`config.mk`:
```
export PLATFORM = ihp-sg13g2
export DESIGN_NAME = instruction_fetch
export DESIGN_NICKNAME = d
export VERILOG_FILES = /design/src/rtl/rv_pkg.sv /design/src/rtl/pc_reg.sv /design/src/rtl/instruction_fetch.sv
export SDC_FILE = /design/constraint.sdc
export NUM_CORES = 1
export LEC_CHECK = 0
export BUFFER_PORTS_ARGS = -buffer_cell sg13g2_buf_4
export CELL_PAD_IN_SITES_DETAIL_PLACEMENT = 1
export CELL_PAD_IN_SITES_GLOBAL_PLACEMENT = 2
export CORE_ASPECT_RATIO = 1.4
export CORE_MARGIN = 20
export CORE_UTILIZATION = 41
export CTS_BUF_LIST = sg13g2_buf_4 sg13g2_buf_8
export DETAILED_ROUTE_END_ITERATION = 6
export GPL_ROUTABILITY_DRIVEN = 0
export PLACE_DENSITY_LB_ADDON = 0.08
export SLEW_MARGIN = 10
export SYNTH_ARGS = -nofsm -noshare
export SYNTH_HDL_FRONTEND = slang
export SYNTH_HIERARCHICAL = 1
export SYNTH_SLANG_ARGS = --single-unit
export TNS_END_PERCENT = 30
```
`constraint.sdc`:
```
create_clock -name clk -period 2.45 [get_ports clk]
set_clock_uncertainty 0.15 [all_clocks]
set_input_delay 0.49 -clock clk [delete_from_list [all_inputs] [get_ports clk]]
set_output_delay 0.49 -clock clk [all_outputs]
set_load 0.005 [all_outputs]
```
`src/rtl/rv_pkg.sv`:
```
// Shared definitions for the fetch and decode stages: data width, NOP encoding
// and the fetch FSM state encoding.
package rv_pkg;

  localparam int XLEN = 32;

  localparam logic [XLEN-1:0] NOP = 32'h0000_0013;

  typedef enum logic [1:0] {
    FETCH_REQ  = 2'd0,
    FETCH_WAIT = 2'd1,
    FETCH_HOLD = 2'd2,
    FETCH_TRAP = 2'd3
  } fetch_state_t;

endpackage

```
`src/rtl/pc_reg.sv`:
```
// Program counter register: load has priority over sequential increment.
module pc_reg
  import rv_pkg::*;
#(
  parameter logic [XLEN-1:0] RESET_PC = 32'h0000_0000,
  parameter logic [XLEN-1:0] PC_INC   = 32'd4
) (
  input  logic            clk,
  input  logic            rst_n,
  input  logic            load,
  input  logic [XLEN-1:0] load_pc,
  input  logic            inc,
  output logic [XLEN-1:0] pc
);

  always_ff @(posedge clk or negedge rst_n) begin
    if (!rst_n) begin
      pc <= RESET_PC;
    end else if (load) begin
      pc <= load_pc;
    end else if (inc) begin
      pc <= pc + PC_INC;
    end
  end

endmodule

```
`src/rtl/instruction_fetch.sv`:
```
// Fetch stage: single-outstanding instruction memory reads feeding the decoder.
// Optional misaligned-redirect trap is built when FETCH_MISALIGN_TRAP_EN is defined.
//
// state | meaning
// REQ   | issue one read at pc (imem_req registered, visible next cycle)
// WAIT  | read outstanding; kill marks a response that must be dropped
// HOLD  | word captured while decoder stalled; waiting for stall to fall
// TRAP  | misaligned redirect seen; no fetching until an aligned redirect
module instruction_fetch
  import rv_pkg::*;
#(
  parameter logic [XLEN-1:0] RESET_PC = 32'h0000_0000,
  parameter logic [XLEN-1:0] PC_INC   = 32'd4
) (
  input  logic            clk,
  input  logic            rst_n,
  input  logic            stall,
  input  logic            redirect,
  input  logic [XLEN-1:0] redirect_pc,
  output logic            imem_req,
  output logic [XLEN-1:0] imem_addr,
  input  logic            imem_rvalid,
  input  logic [XLEN-1:0] imem_rdata,
  output logic [XLEN-1:0] instr_data,
  output logic            instr_en,
  output logic [XLEN-1:0] instr_pc
`ifdef FETCH_MISALIGN_TRAP_EN
  ,
  output logic            fetch_misalign
`endif
);

  fetch_state_t    state, state_nxt;
  logic            kill, kill_nxt;
  logic [XLEN-1:0] pc;
  logic [XLEN-1:0] hold_data;
  logic [XLEN-1:0] target_pc;
  logic [XLEN-1:0] present_data;
  logic            misaligned;
  logic            redir_ok;
  logic            redir_trap;
  logic            pc_load;
  logic            pc_inc;
  logic            present;
  logic            hold_load;
  logic            req_issue;

`ifdef FETCH_MISALIGN_TRAP_EN
  assign misaligned = |redirect_pc[1:0];
  assign target_pc  = redirect_pc;
`else
  assign misaligned = 1'b0;
  assign target_pc  = redirect_pc & ~XLEN'(3);
`endif

  assign redir_ok   = redirect & ~misaligned;
  assign redir_trap = redirect & misaligned;

  pc_reg #(
    .RESET_PC (RESET_PC),
    .PC_INC   (PC_INC)
  ) u_pc_reg (
    .clk     (clk),
    .rst_n   (rst_n),
    .load    (pc_load),
    .load_pc (target_pc),
    .inc     (pc_inc),
    .pc      (pc)
  );

  always_ff @(posedge clk or negedge rst_n) begin
    if (!rst_n) begin
      state <= FETCH_REQ;
    end else begin
      state <= state_nxt;
    end
  end

  always_comb begin
    state_nxt    = state;
    kill_nxt     = kill;
    pc_load      = 1'b0;
    pc_inc       = 1'b0;
    present      = 1'b0;
    present_data = hold_data;
    hold_load    = 1'b0;
    req_issue    = 1'b0;

    case (state)
      FETCH_REQ: begin
        // The request goes out even if a redirect arrives now; its data is killed.
        req_issue = 1'b1;
        state_nxt = FETCH_WAIT;
        if (redirect) begin
          kill_nxt = 1'b1;
          pc_load  = redir_ok;
        end
      end
      FETCH_WAIT: begin
        if (imem_rvalid) begin
          kill_nxt = 1'b0;
          if (redirect) begin
            pc_load   = redir_ok;
            state_nxt = FETCH_REQ;
          end else if (kill) begin
            state_nxt = FETCH_REQ;
          end else if (stall) begin
            hold_load = 1'b1;
            state_nxt = FETCH_HOLD;
          end else begin
            present      = 1'b1;
            present_data = imem_rdata;
            pc_inc       = 1'b1;
            state_nxt    = FETCH_REQ;
          end
        end else if (redirect) begin
          kill_nxt = 1'b1;
          pc_load  = redir_ok;
        end
      end
      FETCH_HOLD: begin
        if (redirect) begin
          pc_load   = redir_ok;
          state_nxt = FETCH_REQ;
        end else if (!stall) begin
          present   = 1'b1;
          pc_inc    = 1'b1;
          state_nxt = FETCH_REQ;
        end
      end
      default: begin
        // A read issued just before trapping may still return here; absorb it.
        if (imem_rvalid) begin
          kill_nxt = 1'b0;
        end
        if (redir_ok) begin
          pc_load   = 1'b1;
          state_nxt = FETCH_REQ;
        end
      end
    endcase

    if (redir_trap) begin
      state_nxt = FETCH_TRAP;
    end
  end

  always_ff @(posedge clk or negedge rst_n) begin
    if (!rst_n) begin
      kill       <= 1'b0;
      hold_data  <= NOP;
      imem_req   <= 1'b0;
      imem_addr  <= RESET_PC;
      instr_en   <= 1'b0;
      instr_data <= NOP;
      instr_pc   <= RESET_PC;
    end else begin
      kill     <= kill_nxt;
      imem_req <= req_issue;
      instr_en <= present;
      if (req_issue) begin
        imem_addr <= pc;
      end
      if (hold_load) begin
        hold_data <= imem_rdata;
      end
      if (present) begin
        instr_data <= present_data;
        instr_pc   <= pc;
      end
    end
  end

`ifdef FETCH_MISALIGN_TRAP_EN
  always_ff @(posedge clk or negedge rst_n) begin
    if (!rst_n) begin
      fetch_misalign <= 1'b0;
    end else begin
      fetch_misalign <= (state_nxt == FETCH_TRAP);
    end
  end
`endif

endmodule
```
==> results.tsv, run 1 <==
stage	metric	value	unit
status	status	finished with violations	
status	failing checks	max-fanout violations	
synthesis	Synth Register Bits	165	
routing	via density per instance	6.14	
power_and_ir_drop	share of power burned in registers	56.8	%
timing	Tcrit/Tclk final	84.6	%
critical_path	critical path data arrival time	2.09	ns
placement	Buffers on Ports	164	
layout	most frequent cells in the layout	dfrbpq_1 (165), buf_4 (164), mux2_1 (161)	
power_and_ir_drop	Comb pwr share	18.4	%
timing	RSZ-0062 raised after global routing	no	
power_and_ir_drop	Sw Pwr	1.67	mW
timing	min cycle time layout	2.07	ns
synthesis	synth warn	4	
routing	post-route DRC violation count	0	
power_and_ir_drop	pwr dens	549	mW/mm^2
placement	cell total after placement	718	
synthesis	synth top area cells	dfrbpq_1 (61%), mux2_1 (22%), o21ai_1 (2.0%), nand2_1 (1.8%), xor2_1 (1.8%)	
grt	Total Routing Usage GR	7.60	%
timing	setup TNS	0	ns
die	n_taps	0	
clock_network	H-tree Lvls	5	
routing	Routed Antenna Nets	0	
power_and_ir_drop	Worst VDD drop	4450	uV
clock_network	post-CTS setup buffers	0	
routing	drt first-iter violations	143	
clock_network	number of gates resized after CTS	0	
synthesis	Yosys cell types	29	
clock_network	clk sink count	165	
synthesis	Synth Cell Area	0.0132	mm^2
grt	initial antenna violation count	0	
clock_network	clock tree buffer depth	3	
power_and_ir_drop	switch share	18.2	%
routing	Metal2 WL	14500	um
critical_path	Critical Path End Type	flip-flop	
layout	antenna diode count	0	
layout	share of layout cells above drive strength 1	29.5	%
clock_network	hold buffer count at cts	0	
layout	Post-Layout Cell Count	772	
timing	fmax	483	MHz
die	Die H	252	um
routing	DRT Pass-1 Iters	4	
timing	pin slew with the least headroom to its limit	0.383	ns
routing	Wirelength per Cell	35.0	um
hold_path	Hold WC Path Type	reg -> reg	
synthesis	register area share after synthesis	61.4	%
layout	fin util	53.2	%
power_and_ir_drop	leakage	994	nW
timing	final hold vios	0	
die	Die ar.	0.0482	mm^2
routing	detailed-route via count	4741	
die	core area	0.0314	mm^2
clock_network	Root Driver	buf_8	
power_and_ir_drop	cell-internal power	7.50	mW
routing	Metal3 WL	12300	um
grt	total global routing overflow	0	
grt	global-route wire length before repair	41300	um
die	I/O pin count	167	
timing	Slew Limit Fails	0	
timing	max-fanout violation count	1	
flow_run	Max-cap violations	0	
clock_network	CTS Buf Count	49	
timing	Slew HR	84.7	%
power_and_ir_drop	total power	9.17	mW
layout	area grow syn2layout	27.0	%
layout	Total Nets Final	838	
placement	post-DP HPWL	21300	um
grt	vias in the first global route	5538	
synthesis	Syn Area/Cell	25.5	um^2
synthesis	Post-Syn Instances	517	
critical_path	crit start category	flip-flop	
clock_network	Worst-Skew Late Latency	0.30	ns
layout	most common cell after layout, fill and taps aside	dfrbpq_1	
routing	drt total wl	27000	um
clock_network	CTS tree	built	
clock_network	clock-pin slew on the worst setup and hold paths	0.03	ns
synthesis	top cell type by total area after synthesis	dfrbpq_1	
timing	Final Setup Violations	0	
synthesis	top-area cell type share of the netlist area	61.4	%
routing	Metal4 wire length	186	um
critical_path	Worst EP required	2.47	ns
die	die extent in x	191	um
critical_path	Worst Path Max Fanout	7	
critical_path	kind of critical path	reg -> reg	
die	row count	55	
power_and_ir_drop	Clock power frac	24.7	%
die	initial core utilization	41.9	%
grt	pin count of the biggest net entering global routing	17	
==> cell families (layout without fill, tap and decap cells) <==
| logic type | count (synthesis) | in the layout | synth area share [%] |
|---|---|---|---|
| other cells | 1 | 2 | 0.0551 |
| simple gates | 86 | 86 | 6.16 |
| xor+xnor | 30 | 30 | 3.31 |
| compound gates | 35 | 35 | 2.44 |
| mux | 164 | 164 | 22.6 |
| flops | 165 | 165 | 61.4 |
| buf+inv | 36 | 290 | 3.98 |
==> critical path, cell delays in order, from the launching register on <==
cell,delay [ns]
dfrbpq_1,0.26
nand3b_1,0.23
nor2_2,0.10
o21ai_1,0.10
inv_1,0.14
nand3_1,0.20
nor4_2,0.33
nand4_1,0.21
xor2_1,0.13
o21ai_1,0.10
==> cell usage after synthesis <==
master,instances
tielo,1
nor3_1,2
mux2_2,3
nor2b_2,1
nand3_1,13
nor2_1,4
buf_1,10
inv_1,11
nand4_1,12
a21o_1,1
buf_4,3
a21oi_1,5
xor2_1,16
dfrbpq_1,165
mux2_1,161
buf_16,3
nor4_2,3
nand2_1,32
and4_1,2
and3_1,1
nor4_1,2
nand2_2,1
buf_8,9
nor2b_1,2
o21ai_1,29
nand3b_1,1
xnor2_1,14
and2_1,5
nor2_2,5
==> path summary, 6_finish.rpt <==
check                                           from  cells after the start                           to  slack [ns]
worst min-delay path                kill$_DFFE_PN0P_                      2             kill$_DFFE_PN0P_        0.16
min in group asynchronous                      rst_n                      2             kill$_DFFE_PN0P_        0.40
worst min register to register      kill$_DFFE_PN0P_                      2             kill$_DFFE_PN0P_        0.16
worst max register to register  state[0]$_DFFE_PN0P_                      9  u_pc_reg/pc[17]$_DFFE_PN0P_        0.38
max in group asynchronous                      rst_n                      4    hold_data[14]$_DFFE_PN0P_        1.25
worst max-delay path            state[0]$_DFFE_PN0P_                      9  u_pc_reg/pc[17]$_DFFE_PN0P_        0.38
==> power by group through the flow <==
| stage | clock [mW] | combinational [mW] | sequential (mW) |
|---|---|---|---|
| 3_3_place_gp | 0 | 1.68 | 5.23 |
| 5_1_grt | 2.42 | 1.84 | 5.29 |
| 3_5_place_dp | 0 | 1.72 | 5.25 |
| 2_1_floorplan | 0 | 0.707 | 5.12 |
| 6_report | 2.27 | 1.69 | 5.21 |
| 4_1_cts | 2.30 | 1.74 | 5.23 |
==> stage by stage <==
stage	cell area, um^2	hold slack, ns	setup slack, ns
CTS	16700	0.160	0.367
detailed placement	15500	0.150	0.112
finish	16700	0.160	0.378
global route	16700	0.165	0.228
global placement	15500	0.120	0.190
floorplan	13200	0.109	0.343
==> cell type report <==
class,count,area (um^2)
fill,1887,14700
timing repair buffer,225,2830
multi-input combinational,315,4550
inverter,11,59.9
sequential,165,8080
clock inverter,5,27.2
clock buffer,49,1160
tie,2,14.5
==> per-layer routing <==
layer | track usage (%) | share of wire [%] | vias to the layer above
Metal4 | 0 | 0.69 | 2
Metal2 | 18.9 | 54 | 2241
Metal5 | 0 | 0 | -
Metal1 | - | - | 2476
Metal3 | 12.1 | 46 | 22
Power figures use the tool's default switching activity.
==> run 2: changes to the inputs <==
==> constraint.sdc (replaced) <==
create_clock -name clk -period 2 [get_ports clk]
set_clock_uncertainty 0.15 [all_clocks]
set_input_delay 0.4 -clock clk [delete_from_list [all_inputs] [get_ports clk]]
set_output_delay 0.4 -clock clk [all_outputs]
set_load 0.005 [all_outputs]
==> results.tsv, run 2 (synthesized netlist as in run 1, its figures left out) <==
stage	metric	value	unit
status	status	finished with violations	
status	failing checks	max-fanout violations	
clock_network	clk sink count	165	
layout	Filler cells	1854	
hold_path	Hold WC Path Type	in -> reg	
timing	max-fanout violation count	1	
die	die extent in x	191	um
timing	min cycle time layout	1.85	ns
layout	most common cell after layout, fill and taps aside	buf_4	
layout	most frequent cells in the layout	buf_4 (166), dfrbpq_1 (164), mux2_1 (161)	
timing	WHS	0.102	ns
routing	Wirelength per Cell	34.8	um
timing	Tcrit/Tclk final	92.6	%
clock_network	clock tree buffer depth	3	
power_and_ir_drop	leakage	992	nW
routing	post-route DRC violation count	0	
die	row count	55	
critical_path	R2R Setup Slk	0.15	ns
power_and_ir_drop	total power	11.2	mW
timing	final hold vios	0	
critical_path	Critical Path End Type	flip-flop	
power_and_ir_drop	pwr dens	667	mW/mm^2
layout	antenna diode count	0	
layout	Total Nets Final	852	
die	core area	0.0314	mm^2
timing	pin slew with the least headroom to its limit	0.389	ns
timing	Slew HR	84.5	%
flow_run	Max-cap violations	0	
critical_path	reg2reg start	state[0]$_DFFE_PN0P_	
clock_network	Root Driver	buf_8	
critical_path	beginning of the critical path	state[0]$_DFFE_PN0P_	
die	Die ar.	0.0482	mm^2
routing	detailed-route via count	4833	
die	initial core utilization	41.9	%
grt	pin count of the biggest net entering global routing	17	
clock_network	clock-pin slew on the worst setup and hold paths	0.03	ns
critical_path	Worst EP required	2.01	ns
clock_network	H-tree Lvls	5	
placement	Buffers on Ports	164	
timing	RSZ-0062 raised after global routing	no	
layout	area grow syn2layout	27.9	%
routing	via density per instance	6.15	
clock_network	hold buffer count at cts	0	
critical_path	Worst Path Max Fanout	7	
routing	Routed Antenna Nets	0	
layout	Design Area, Final	0.0168	mm^2
clock_network	CTS tree	built	
die	I/O pin count	167	
layout	share of layout cells above drive strength 1	29.9	%
critical_path	Setup crit end	u_pc_reg/pc[17]$_DFFE_PN0P_	
grt	Total Routing Usage GR	7.66	%
clock_network	CTS Buf Count	49	
routing	drt first-iter violations	172	
die	n_taps	0	
critical_path	r2r worst-path depth	10	
placement	Placed Area	0.0156	mm^2
routing	drt total wl	27400	um
clock_network	Worst-Skew Late Latency	0.30	ns
routing	DRT Pass-1 Iters	4	
layout	fin util	53.6	%
timing	fmax	540	MHz
grt	total global routing overflow	0	
critical_path	kind of critical path	reg -> reg	
die	Die H	252	um
placement	post-DP HPWL	21200	um
critical_path	crit start category	flip-flop	
critical_path	critical path data arrival time	1.86	ns
grt	initial antenna violation count	0	
grt	vias in the first global route	5535	
timing	Slew Limit Fails	0	
timing	Final Setup Violations	0	
grt	global-route wire length before repair	41600	um
power_and_ir_drop	Worst VDD drop	8090	uV
critical_path	R2R Path End	u_pc_reg/pc[17]$_DFFE_PN0P_	
run 2: cell count changes in the layout (fill, tap and decap cells not counted):
| cell | before | now |
|---|---|---|
| buf_1 | 59 | 68 |
| buf_2 | 2 | 5 |
| buf_4 | 164 | 166 |
| dfrbpq_1 | 165 | 164 |
| dfrbpq_2 | 0 | 1 |
| inv_1 | 16 | 15 |
| inv_2 | 0 | 1 |
run 2: power breakdown:
group	internal (mW)	switching [mW]	total, mW
sequential	5.93	0.453	6.38
combinational	1.47	0.604	2.07
clock	1.80	0.989	2.79
run 2: worst min-delay path by stage:
| stage | from | endpoint | slack [ns] | depth (start not counted) |
|---|---|---|---|---|
| floorplan | kill$_DFFE_PN0P_ | kill$_DFFE_PN0P_ | 0.11 | 2 |
| global placement | kill$_DFFE_PN0P_ | kill$_DFFE_PN0P_ | 0.12 | 2 |
| detailed placement | kill$_DFFE_PN0P_ | kill$_DFFE_PN0P_ | 0.14 | 2 |
| CTS | imem_rdata[4] | hold_data[4]$_DFFE_PN1P_ | 0.09 | 2 |
| global route | imem_rdata[4] | hold_data[4]$_DFFE_PN1P_ | 0.07 | 2 |
| finish | imem_rdata[4] | hold_data[4]$_DFFE_PN1P_ | 0.10 | 2 |
run 2: worst max-delay path, stage by stage, from the launching register on:
cell	delay (ns)
dfrbpq_2	0.23
nand3b_1	0.15
nor2_2	0.11
o21ai_1	0.12
inv_2	0.10
nand3_1	0.18
nor4_2	0.13
buf_2	0.15
nand4_1	0.14
xor2_1	0.13
o21ai_1	0.12
run 2: layout make-up:
class,instances,area (um^2),share of cell area (%)
sequential,165,8080,48.0
multi-input combinational,315,4550,27.0
inverter,11,61.7,0.366
tie,2,14.5,0.0862
clock buffer,49,1160,6.86
timing repair buffer,239,2950,17.5
clock inverter,5,27.2,0.162
run 2: layer usage:
metal | wire length (um) | global-route usage, %
Metal2 | 14500 | 18.6
Metal3 | 12800 | 12.5
Metal4 | 121 | 0.0182
Metal5 | 0 | 0
run 2: per-stage QoR:
stage	TNS (ns)	worst slack [ns]	cells
floorplan	0	0.0408	518
global placement	0	0.0380	731
detailed placement	-0.0545	-0.0390	731
CTS	0	0.124	785
global route	0	0.0448	786
finish	0	0.149	786
run 2: repair_timing:
item,in CTS,in global routing
setup buffers,0,1
gates resized for setup,0,1
endpoints found under the hold margin,0,0
setup endpoints to repair,0,2
==> run 3: changes to the inputs <==
--- a/config.mk
+++ b/config.mk
@@ -15,6 +15,7 @@
 export DETAILED_ROUTE_END_ITERATION = 6
 export GPL_ROUTABILITY_DRIVEN = 0
 export PLACE_DENSITY_LB_ADDON = 0.08
+export REMOVE_ABC_BUFFERS = 1
 export SLEW_MARGIN = 10
 export SYNTH_ARGS = -nofsm -noshare
 export SYNTH_HDL_FRONTEND = slang
==> results.tsv, run 3 (synthesized netlist as in run 1, its figures left out) <==
stage	metric	value	unit
layout	fin util	53.8	%
placement	post-DP HPWL	21100	um
status	status	finished with violations	
critical_path	beginning of the critical path	state[0]$_DFFE_PN0P_	
critical_path	kind of critical path	reg -> reg	
clock_network	Worst-Skew Late Latency	0.30	ns
die	core area	0.0314	mm^2
power_and_ir_drop	Clock power frac	24.7	%
die	n_taps	0	
timing	pin slew with the least headroom to its limit	0.338	ns
die	die extent in x	191	um
critical_path	Worst Path Max Fanout	7	
power_and_ir_drop	total power	11.2	mW
routing	post-route DRC violation count	0	
timing	Tcrit/Tclk final	93.9	%
power_and_ir_drop	share of power burned in registers	56.8	%
layout	antenna diode count	0	
power_and_ir_drop	cell-internal power	9.19	mW
grt	initial antenna violation count	0	
layout	Filler cells	1856	
status	failing checks	max-fanout violations	
layout	area grow syn2layout	28.4	%
timing	Slew Limit Fails	0	
layout	most frequent cells in the layout	buf_4 (167), dfrbpq_1 (165), mux2_1 (161)	
layout	most common cell after layout, fill and taps aside	buf_4	
placement	cell total after placement	732	
flow_run	Max-cap violations	0	
timing	Final Setup Violations	0	
timing	fmax	532	MHz
power_and_ir_drop	Sw Pwr	2.05	mW
timing	setup TNS	0	ns
hold_path	startpoint of the worst hold path	imem_rdata[0]	
clock_network	Root Driver	buf_8	
grt	pin count of the biggest net entering global routing	17	
routing	Routed Antenna Nets	0	
die	row count	55	
layout	share of layout cells above drive strength 1	30.5	%
timing	Slew HR	86.5	%
routing	detailed-route via count	4744	
grt	global-route wire length before repair	41600	um
placement	Placed Area	0.0157	mm^2
die	Die H	252	um
routing	drt first-iter violations	172	
clock_network	H-tree Lvls	5	
die	Die ar.	0.0482	mm^2
critical_path	critical path data arrival time	1.90	ns
power_and_ir_drop	switch share	18.2	%
die	I/O pin count	167	
power_and_ir_drop	pwr dens	665	mW/mm^2
critical_path	Critical Path End Type	flip-flop	
power_and_ir_drop	Comb pwr share	18.5	%
critical_path	reg2reg start	state[0]$_DFFE_PN0P_	
timing	max-fanout violation count	1	
clock_network	CTS tree	built	
clock_network	clk sink count	165	
grt	Total Routing Usage GR	7.67	%
hold_path	Hold WC Path Type	in -> reg	
routing	Wirelength per Cell	34.6	um
clock_network	clock tree buffer depth	3	
timing	min cycle time layout	1.88	ns
routing	DRT Pass-1 Iters	4	
grt	vias in the first global route	5493	
die	initial core utilization	41.9	%
power_and_ir_drop	leakage	989	nW
layout	Total Nets Final	854	
layout	Design Area, Final	0.0169	mm^2
grt	total global routing overflow	0	
critical_path	Worst EP required	2.02	ns
layout	Post-Layout Cell Count	788	
routing	via density per instance	6.02	
clock_network	clock-pin slew on the worst setup and hold paths	0.03	ns
routing	drt total wl	27300	um
timing	final hold vios	0	
power_and_ir_drop	Worst VDD drop	5260	uV
critical_path	crit start category	flip-flop	
clock_network	CTS Buf Count	49	
placement	Buffers on Ports	164	
-- run 3: power by group through the flow --
stage / Combinational, mW / Sequential (mW) / Clock (mW)
6_report: 2.08 / 6.38 / 2.78
2_1_floorplan: 0.845 / 6.27 / 0
5_1_grt: 2.26 / 6.49 / 2.97
4_1_cts: 2.14 / 6.41 / 2.82
3_5_place_dp: 2.12 / 6.42 / 0
3_3_place_gp: 2.06 / 6.40 / 0
-- run 3: final timing paths --
path                                          endpoint  slack [ns]  depth (start not counted)
hold reg to reg                       kill$_DFFE_PN0P_        0.14                          2
setup reg to reg           u_pc_reg/pc[17]$_DFFE_PN0P_        0.12                         10
min in group asynchronous      instr_pc[9]$_DFFE_PN0P_        0.18                          1
hold / removal                hold_data[0]$_DFFE_PN1P_        0.10                          2
setup / recovery           u_pc_reg/pc[17]$_DFFE_PN0P_        0.12                         10
max in group asynchronous   instr_data[17]$_DFFE_PN0P_        0.97                          3
-- run 3: timing repair --
action / in CTS / in global routing
resized for setup: 0 / 0
endpoints found under the setup margin: 0 / 2
hold buffers: 0 / 0
setup buffers: 0 / 2
-- run 3: layout make-up --
class | instances | area [um^2] | share of cell area, %
clock buffers | 49 | 1160 | 6.84
clock inverters | 5 | 27.2 | 0.161
inverters | 11 | 59.9 | 0.354
multi-input cells | 315 | 4550 | 26.9
flip-flops and latches | 165 | 8080 | 47.8
tie cells | 2 | 14.5 | 0.0859
repair buffers | 241 | 3010 | 17.8
-- run 3: critical path: stages, from the launching register on --
cell      delay, ns
dfrbpq_1       0.26
nand3b_1       0.16
nor2_2         0.08
o21ai_1        0.10
inv_1          0.12
nand3_1        0.19
nor4_2         0.18
buf_2          0.15
nand4_1        0.14
xor2_1         0.13
o21ai_1        0.09
-- run 3: through the flow --
| stage | hold WS (ns) | setup slack [ns] |
|---|---|---|
| global placement | 0.120 | -0.0163 |
| detailed placement | 0.135 | -0.0772 |
| global route | 0.0741 | -0.0189 |
| finish | 0.101 | 0.122 |
| floorplan | 0.109 | -1.00 |
| CTS | 0.0832 | 0.110 |
-- run 3: routing by layer --
layer   GRT usage, %  up-vias  wire, um
Metal3          12.4       18     12400
Metal4             0        0        51
Metal1             -     2509         -
Metal2          18.9     2217     14800
Metal5             0        -         0
